$ cat src/rtl/mips_exec_core_if.sv
// Instruction issue and result bus of mips_exec_core.
// Handshake: an instruction transfers on a rising CLK edge where both
// instr_valid and instr_ready are high; the master holds INSTRUCTION stable
// while instr_valid is high. result_valid is a one-cycle pulse with no
// backpressure; ALUOut, Zero, Overflow, Illegal and wb_rd are meaningful
// during that pulse.
interface mips_exec_core_if #(
  parameter int DATA_W = 32,
  parameter int REG_AW = 5
);
  logic [31:0]       INSTRUCTION;
  logic              instr_valid;
  logic              instr_ready;
  logic              result_valid;
  logic [DATA_W-1:0] ALUOut;
  logic              Zero;
  logic              Overflow;
  logic              Illegal;
  logic [REG_AW-1:0] wb_rd;

  modport master (
    output INSTRUCTION, instr_valid,
    input  instr_ready, result_valid, ALUOut, Zero, Overflow, Illegal, wb_rd
  );

  modport slave (
    input  INSTRUCTION, instr_valid,
    output instr_ready, result_valid, ALUOut, Zero, Overflow, Illegal, wb_rd
  );
endinterface

$ cat src/rtl/mips_exec_core.sv
// Multi-cycle MIPS R-type execution core: register file, four-state
// IDLE/DECODE/EXECUTE/WRITEBACK sequencer, ALU with status flags.
module mips_exec_core #(
  parameter int DATA_W = 32,
  parameter int REG_AW = 5
) (
  input  logic               CLK,
  input  logic               RESET,
  mips_exec_core_if.slave    bus,
  input  logic               load_en,
  input  logic [REG_AW-1:0]  load_addr,
  input  logic [DATA_W-1:0]  load_data,
  input  logic [REG_AW-1:0]  dbg_addr,
  output logic [DATA_W-1:0]  dbg_data,
  output logic [1:0]         dbg_state
);
  localparam int NUM_REGS = 2 ** REG_AW;
  localparam int SHW      = $clog2(DATA_W);

  typedef enum logic [1:0] {IDLE, DECODE, EXECUTE, WRITEBACK} state_t;

  state_t            state_q, state_d;
  logic [31:0]       instr_q, instr_d;
  logic [DATA_W-1:0] a_q, a_d, b_q, b_d;
  logic [DATA_W-1:0] alu_q, alu_d;
  logic              zero_q, zero_d, ovf_q, ovf_d, ill_q, ill_d;
  logic [REG_AW-1:0] rd_q, rd_d;
  logic [DATA_W-1:0] regs_q [NUM_REGS];
  logic [DATA_W-1:0] regs_d [NUM_REGS];

  // Fields of the latched instruction word
  logic [5:0]        op, funct, shamt6;
  logic [REG_AW-1:0] rs, rt, rd;
  logic [SHW-1:0]    sh;
  logic              ready;
  logic              unused_bits;

  assign op          = instr_q[31:26];
  assign rs          = instr_q[21 +: REG_AW];
  assign rt          = instr_q[16 +: REG_AW];
  assign rd          = instr_q[11 +: REG_AW];
  assign shamt6      = {1'b0, instr_q[10:6]};
  assign sh          = shamt6[SHW-1:0];  // shift distance is shamt mod DATA_W
  assign funct       = instr_q[5:0];
  assign unused_bits = ^{instr_q, shamt6};

  // ALU: combinational result and flags from the latched operands
  logic [DATA_W-1:0] alu_res, sum, diff;
  logic              alu_ovf, alu_ill;
  always_comb begin
    sum     = a_q + b_q;
    diff    = a_q - b_q;
    alu_res = '0;
    alu_ovf = 1'b0;
    alu_ill = 1'b0;
    if (op != 6'd0) begin
      alu_ill = 1'b1;
    end else begin
      case (funct)
        6'd32: begin
          alu_res = sum;
          alu_ovf = (a_q[DATA_W-1] == b_q[DATA_W-1]) && (sum[DATA_W-1] != a_q[DATA_W-1]);
        end
        6'd33: alu_res = sum;
        6'd34: begin
          alu_res = diff;
          alu_ovf = (a_q[DATA_W-1] != b_q[DATA_W-1]) && (diff[DATA_W-1] != a_q[DATA_W-1]);
        end
        6'd35: alu_res = diff;
        6'd36: alu_res = a_q & b_q;
        6'd37: alu_res = a_q | b_q;
        6'd38: alu_res = a_q ^ b_q;
        6'd39: alu_res = ~(a_q | b_q);
        6'd42: alu_res = {{(DATA_W-1){1'b0}}, ($signed(a_q) < $signed(b_q))};
        6'd43: alu_res = {{(DATA_W-1){1'b0}}, (a_q < b_q)};
        6'd0:  alu_res = b_q << sh;
        6'd2:  alu_res = b_q >> sh;
        6'd3:  alu_res = $unsigned($signed(b_q) >>> sh);
        default: alu_ill = 1'b1;
      endcase
    end
  end

  // Loads are only taken in IDLE and then block issue for that cycle
  assign ready = (state_q == IDLE) && !load_en;

  // Sequencer next state, operand/result capture and register file writes
  always_comb begin
    state_d = state_q;
    instr_d = instr_q;
    a_d     = a_q;
    b_d     = b_q;
    alu_d   = alu_q;
    zero_d  = zero_q;
    ovf_d   = ovf_q;
    ill_d   = ill_q;
    rd_d    = rd_q;
    regs_d  = regs_q;
    case (state_q)
      IDLE: begin
        if (load_en && (load_addr != '0)) regs_d[load_addr] = load_data;
        if (bus.instr_valid && ready) begin
          instr_d = bus.INSTRUCTION;
          state_d = DECODE;
        end
      end
      DECODE: begin
        a_d     = regs_q[rs];
        b_d     = regs_q[rt];
        state_d = EXECUTE;
      end
      EXECUTE: begin
        alu_d   = alu_res;
        zero_d  = (alu_res == '0);
        ovf_d   = alu_ovf;
        ill_d   = alu_ill;
        rd_d    = rd;
        state_d = WRITEBACK;
      end
      WRITEBACK: begin
        // Overflowing or illegal results are shown but never committed
        if (!ill_q && !ovf_q && (rd_q != '0)) regs_d[rd_q] = alu_q;
        state_d = IDLE;
      end
      default: state_d = IDLE;
    endcase
  end

  // State registers with synchronous reset clearing everything
  always_ff @(posedge CLK) begin
    if (RESET) begin
      state_q <= IDLE;
      instr_q <= '0;
      a_q     <= '0;
      b_q     <= '0;
      alu_q   <= '0;
      zero_q  <= 1'b0;
      ovf_q   <= 1'b0;
      ill_q   <= 1'b0;
      rd_q    <= '0;
      for (int i = 0; i < NUM_REGS; i++) regs_q[i] <= '0;
    end else begin
      state_q <= state_d;
      instr_q <= instr_d;
      a_q     <= a_d;
      b_q     <= b_d;
      alu_q   <= alu_d;
      zero_q  <= zero_d;
      ovf_q   <= ovf_d;
      ill_q   <= ill_d;
      rd_q    <= rd_d;
      regs_q  <= regs_d;
    end
  end

  assign bus.instr_ready  = ready;
  assign bus.result_valid = (state_q == WRITEBACK);
  assign bus.ALUOut       = alu_q;
  assign bus.Zero         = zero_q;
  assign bus.Overflow     = ovf_q;
  assign bus.Illegal      = ill_q;
  assign bus.wb_rd        = rd_q;
  assign dbg_data         = regs_q[dbg_addr];
  assign dbg_state        = state_q;
endmodule
$ cat src/flat_wrapper.sv
// flat-port wrapper written by rule: the top's interface ports become plain ports
module mips_exec_core_flat 
#(
  parameter int DATA_W = 32,
  parameter int REG_AW = 5
)
  (CLK, RESET, load_en, load_addr, load_data, dbg_addr, dbg_data, dbg_state, bus_INSTRUCTION, bus_instr_valid, bus_instr_ready, bus_result_valid, bus_ALUOut, bus_Zero, bus_Overflow, bus_Illegal, bus_wb_rd);
  mips_exec_core_if #(.DATA_W(DATA_W), .REG_AW(REG_AW)) bus_i ();
  input  logic CLK;
  input  logic RESET;
  input  logic load_en;
  input  logic [REG_AW-1:0] load_addr;
  input  logic [DATA_W-1:0] load_data;
  input  logic [REG_AW-1:0] dbg_addr;
  output logic [DATA_W-1:0] dbg_data;
  output logic [1:0] dbg_state;
  input wire logic [$bits(bus_i.INSTRUCTION)-1:0] bus_INSTRUCTION;
  input wire logic [$bits(bus_i.instr_valid)-1:0] bus_instr_valid;
  output wire logic [$bits(bus_i.instr_ready)-1:0] bus_instr_ready;
  output wire logic [$bits(bus_i.result_valid)-1:0] bus_result_valid;
  output wire logic [$bits(bus_i.ALUOut)-1:0] bus_ALUOut;
  output wire logic [$bits(bus_i.Zero)-1:0] bus_Zero;
  output wire logic [$bits(bus_i.Overflow)-1:0] bus_Overflow;
  output wire logic [$bits(bus_i.Illegal)-1:0] bus_Illegal;
  output wire logic [$bits(bus_i.wb_rd)-1:0] bus_wb_rd;
  assign bus_i.INSTRUCTION = bus_INSTRUCTION;
  assign bus_i.instr_valid = bus_instr_valid;
  assign bus_instr_ready = bus_i.instr_ready;
  assign bus_result_valid = bus_i.result_valid;
  assign bus_ALUOut = bus_i.ALUOut;
  assign bus_Zero = bus_i.Zero;
  assign bus_Overflow = bus_i.Overflow;
  assign bus_Illegal = bus_i.Illegal;
  assign bus_wb_rd = bus_i.wb_rd;
  mips_exec_core #(.DATA_W(DATA_W), .REG_AW(REG_AW)) u_core (.CLK(CLK), .RESET(RESET), .bus(bus_i), .load_en(load_en), .load_addr(load_addr), .load_data(load_data), .dbg_addr(dbg_addr), .dbg_data(dbg_data), .dbg_state(dbg_state));
endmodule
$ cat config.mk
export PLATFORM = asap7
export DESIGN_NAME = mips_exec_core_flat
export DESIGN_NICKNAME = d
export VERILOG_FILES = /design/src/rtl/mips_exec_core_if.sv /design/src/rtl/mips_exec_core.sv /design/src/flat_wrapper.sv
export SDC_FILE = /design/constraint.sdc
export NUM_CORES = 2
export LEC_CHECK = 0
export CORE_ASPECT_RATIO = 0.75
export CORE_MARGIN = 1
export CORE_UTILIZATION = 39
export CORNER = TC
export DETAILED_ROUTE_END_ITERATION = 8
export DONT_BUFFER_PORTS = 1
export PLACE_DENSITY = 0.58
export SETUP_SLACK_MARGIN = 5.0
export SLEW_MARGIN = 10
export SYNTH_ARGS = -nofsm -noshare
export SYNTH_HDL_FRONTEND = slang
export SYNTH_SLANG_ARGS = --single-unit
$ cat constraint.sdc
# times in ps, capacitances in fF
create_clock -name CLK -period 1535 [get_ports CLK]
set_input_delay 307 -clock CLK [delete_from_list [all_inputs] [get_ports CLK]]
set_output_delay 307 -clock CLK [all_outputs]
set_load 2 [all_outputs]
==> flow_summary.yaml <==
detailed_routing:
  m2Wirelength_um: 18800
  vias_per_cell: 11.9
  wl_per_cell_um: 5.63
  ant_nets: 0
  num_vias: 140000
  detail_route.first_pass.iterations: 9
  m3_length_um: 26200
  totalWireLength_um: 66100
  remaining_drc_errors: 0
  highest_layer: "M7"
  initialDrtViolationCount: 5890
  routed-wl-m4_um: 16000
floorplan:
  die_height_um: 54.0
  placeableCoreArea_um2: 3590
  floorplan.rows: 192
  die_area_um2: 3840
  num_io_pins: 154
  floorplan.initialDensity: 0.391
  die_width_um: 71.3
sta:
  fmaxAchievable_ghz: 0.733
  timing.setup.tns_ps: 0
  grt_setup_unrepaired: "false"
  post-route-min-period_ps: 1364
  final_min_period_over_clock_period: 0.889
  timing_hold_violations_final: 0
  finalHoldWorstSlack_ps: 64.3
  tightest_slew_ps: 359
  slew_margin_rel: -0.123
  final_max_slew_violation_count: 62
  setup_violations: 0
  timing.clock.skew_ps: 16.4
layout:
  final_layout_size_suffix_gt1_frac: 0.333
  final_area_um2: 1380
  post_layout_nonfiller_instances: 11700
  finish.utilization: 0.386
  antenna_cells: 0
  finish.net_count: 11200
  area_delta_synth_final_pct: -1.32
clocking:
  numCtsBuffers: 72
  clk_pin_slew_worst_paths_ps: 18
  clock_sink_count: 1130
  postCtsHoldBufs: 0
  htree_num_levels: 3
  post_cts_resize_count: 0
  clk-insertion-delay-late_ps: 115
  ctsLongestPathBuffers: 3
  cts_setup_buffers: 0
  tritoncts: "done"
  ctsRootBufferMaster: "BUFx16f_ASAP7_75t_R"
place:
  dpl-instance-area_um2: 1340
  dp.final_hpwl_um: 39500
  port-buffer-count: 0
  gp_routability_congestion: 0.684
  dpl.cell_count: 11600
synthesis:
  synth_fp_nets: 12300
  mappedNetlistArea_um2: 1400
  syn_avg_cell_area_um2: 0.114
  yosysUniqueCellTypes: 48
  seq_cells_post_synth: 1130
  ys_seq_area_frac: 0.235
  synthesis.instances: 12300
  yosysWarnings: 1
worst_setup_path:
  cp-start-kind: "input pin"
  worst-setup-path-type: "in2out"
  critPathRequiredTime_ps: 1228
  timing.critical_path.arrival_ps: 1057
  setup.worst_path.end_class: "output port"
  path_max_fanout: 90
global_route:
  global_route.overflow_total: 0
  grt_pass1_wl_um: 85300
  grtUsageTotal: 0.192
  grt_start_max_net_pins: 167
  first_global_vias: 109000
pwr:
  cellInternalPower_uw: 1790
  seq_pwr_share: 0.352
  max-vdd-ir-drop_uv: 1230
  power_switching_uw: 862
  power.density_cell_area_nw_per_um2: 1920
  clockPowerShare: 0.361
  switching_share: 0.325
  p_leak_uw: 1.36
  logic_pwr_share: 0.287
flow_run:
  max-cap-violations: 0
status:
  failing_checks: "max-slew violations"
  outcome: "complete, but fails checks"
min_path:
  timing.hold.worst.class: "reg2reg"
final cells by class:
type / instances / area, µm²
inverters: 1005 / 44.5
well taps: 578 / 16.9
repair buffers: 263 / 31.0
multi-input cells: 8621 / 920
clock buffers: 104 / 38.3
fillers: 16700 / 2200
clock inverters: 29 / 4.72
flip-flops and latches: 1130 / 330
layer usage:
layer,GRT usage,up-vias
M1,-,42900
M2,0.394,73600
M3,0.325,19700
M4,0.158,3003
M5,0.0686,448
M6,0.0150,46
M7,0.00486,-
power by group through the flow:
stage / Clock (µW) / Combinational [µW] / Sequential [µW]
floorplan: 0 / 630 / 947
global placement: 0 / 721 / 964
detailed placement: 0 / 725 / 964
CTS: 945 / 728 / 936
global route: 971 / 766 / 934
finish: 958 / 763 / 935
registers in the layout, summed over array words and instances (netlist names):
name                 flops
u_core.bus.Overflow      1
u_core.instr_q          32
u_core.bus.ALUOut       32
u_core.a_q              32
u_core.dbg_state         2
u_core.bus.wb_rd         5
u_core.bus.Illegal       1
u_core.regs_q          992
u_core.b_q              32
u_core.bus.Zero          1
Yosys cell counts (all sizes together):
| master | n | area share |
|---|---|---|
| AO22 | 82 | 0.0077 |
| NAND2 | 1724 | 0.11 |
| BUF | 1506 | 0.079 |
| OA222 | 5 | 0.00062 |
| AO32 | 91 | 0.0076 |
| AO222 | 3 | 0.00037 |
| AO33 | 1 | 0.00010 |
| NOR2 | 218 | 0.014 |
| DFFHQN | 1130 | 0.23 |
| OA31 | 5 | 0.00078 |
| OR2 | 84 | 0.0052 |
| NOR3 | 6 | 0.00069 |
| AND3 | 446 | 0.028 |
| AO31 | 3 | 0.00050 |
| OA221 | 4 | 0.00066 |
| OA33 | 3 | 0.00031 |
| AOI21 | 51 | 0.0042 |
| OA211 | 2196 | 0.18 |
| OAI21 | 89 | 0.0074 |
| XNOR2 | 60 | 0.0069 |
| MAJ | 47 | 0.0044 |
| OR5 | 7 | 0.00058 |
| AOI211 | 38 | 0.0047 |
| INV | 1005 | 0.031 |
| OR3 | 592 | 0.037 |
| OAI22 | 71 | 0.0074 |
| AO221 | 979 | 0.10 |
| FA | 1 | 0.00015 |
| AO211 | 11 | 0.0018 |
| NAND3 | 6 | 0.00069 |
| AOI22 | 12 | 0.0012 |
| OR4 | 31 | 0.0023 |
| AND2 | 335 | 0.021 |
| OA22 | 45 | 0.0047 |
| XOR2 | 25 | 0.0029 |
| AND4 | 66 | 0.0048 |
| AND5 | 5 | 0.00042 |
| AOI221 | 10 | 0.0015 |
| OA21 | 465 | 0.034 |
| AO21 | 804 | 0.050 |
cells in the final DEF (no fill, tap or decap), types with 9 or more instances in the layout:
cell                  instances
AND2x2_ASAP7_75t_R          335
AND3x1_ASAP7_75t_R          446
AND4x1_ASAP7_75t_R           66
AO211x2_ASAP7_75t_R          11
AO21x1_ASAP7_75t_R          803
AO221x1_ASAP7_75t_R         978
AO22x1_ASAP7_75t_R           82
AO32x1_ASAP7_75t_R           90
AOI211x1_ASAP7_75t_R         38
AOI21x1_ASAP7_75t_R          51
AOI221x1_ASAP7_75t_R         10
AOI22x1_ASAP7_75t_R          12
BUFx10_ASAP7_75t_R           12
BUFx24_ASAP7_75t_R           95
BUFx3_ASAP7_75t_R           209
BUFx4f_ASAP7_75t_R            9
BUFx6f_ASAP7_75t_R           33
DFFHQNx1_ASAP7_75t_R       1115
DFFHQNx2_ASAP7_75t_R          9
INVx1_ASAP7_75t_R           985
INVx2_ASAP7_75t_R             9
INVx3_ASAP7_75t_R            16
MAJx2_ASAP7_75t_R            47
NAND2x1_ASAP7_75t_R        1724
NOR2x1_ASAP7_75t_R          218
OA211x2_ASAP7_75t_R        2196
OA21x2_ASAP7_75t_R          465
OA22x2_ASAP7_75t_R           45
OAI21x1_ASAP7_75t_R          89
OAI22x1_ASAP7_75t_R          71
OR2x2_ASAP7_75t_R            84
OR3x1_ASAP7_75t_R           592
OR4x1_ASAP7_75t_R            31
XNOR2x2_ASAP7_75t_R          53
XOR2x2_ASAP7_75t_R           25
critical path, cell delays in order:
cell,delay (ps)
BUFx24_ASAP7_75t_R,42
BUFx24_ASAP7_75t_R,50
BUFx24_ASAP7_75t_R,40
BUFx24_ASAP7_75t_R,74
BUFx24_ASAP7_75t_R,42
OA211x2_ASAP7_75t_R,121
OR3x1_ASAP7_75t_R,31
OA211x2_ASAP7_75t_R,36
OR3x1_ASAP7_75t_R,37
OA21x2_ASAP7_75t_R,37
cells by family after synthesis:
logic type               share of synthesized area
AND/OR/NAND/NOR                              0.221
AO/OA/AOI/OAI                                0.420
adder cells (fa/ha/maj)                    0.00454
XOR/XNOR                                   0.00979
buffers and inverters                        0.110
flip-flops                                   0.235
final timing paths:
kind	from	endpoint	slack, ps	depth (start not counted)
worst max register to register	u_core.dbg_state[0]$_SDFFE_PP0P_	u_core.regs_q[873]$_SDFFE_PP0P_	594	11
worst max-delay path	dbg_addr[0]	dbg_data[9]	171	10
worst min-delay path	u_core.regs_q[700]$_SDFFE_PP0P_	u_core.regs_q[700]$_SDFFE_PP0P_	64	1
worst min register to register	u_core.regs_q[700]$_SDFFE_PP0P_	u_core.regs_q[700]$_SDFFE_PP0P_	64	1
metrics by stage:
stage,worst slack (ps),total power [µW]
global placement,327,1690
global route,238,2670
floorplan,642,1580
CTS,354,2610
detailed placement,357,1690
finish,171,2660
Note: power is estimated with default switching activity, not from simulation.
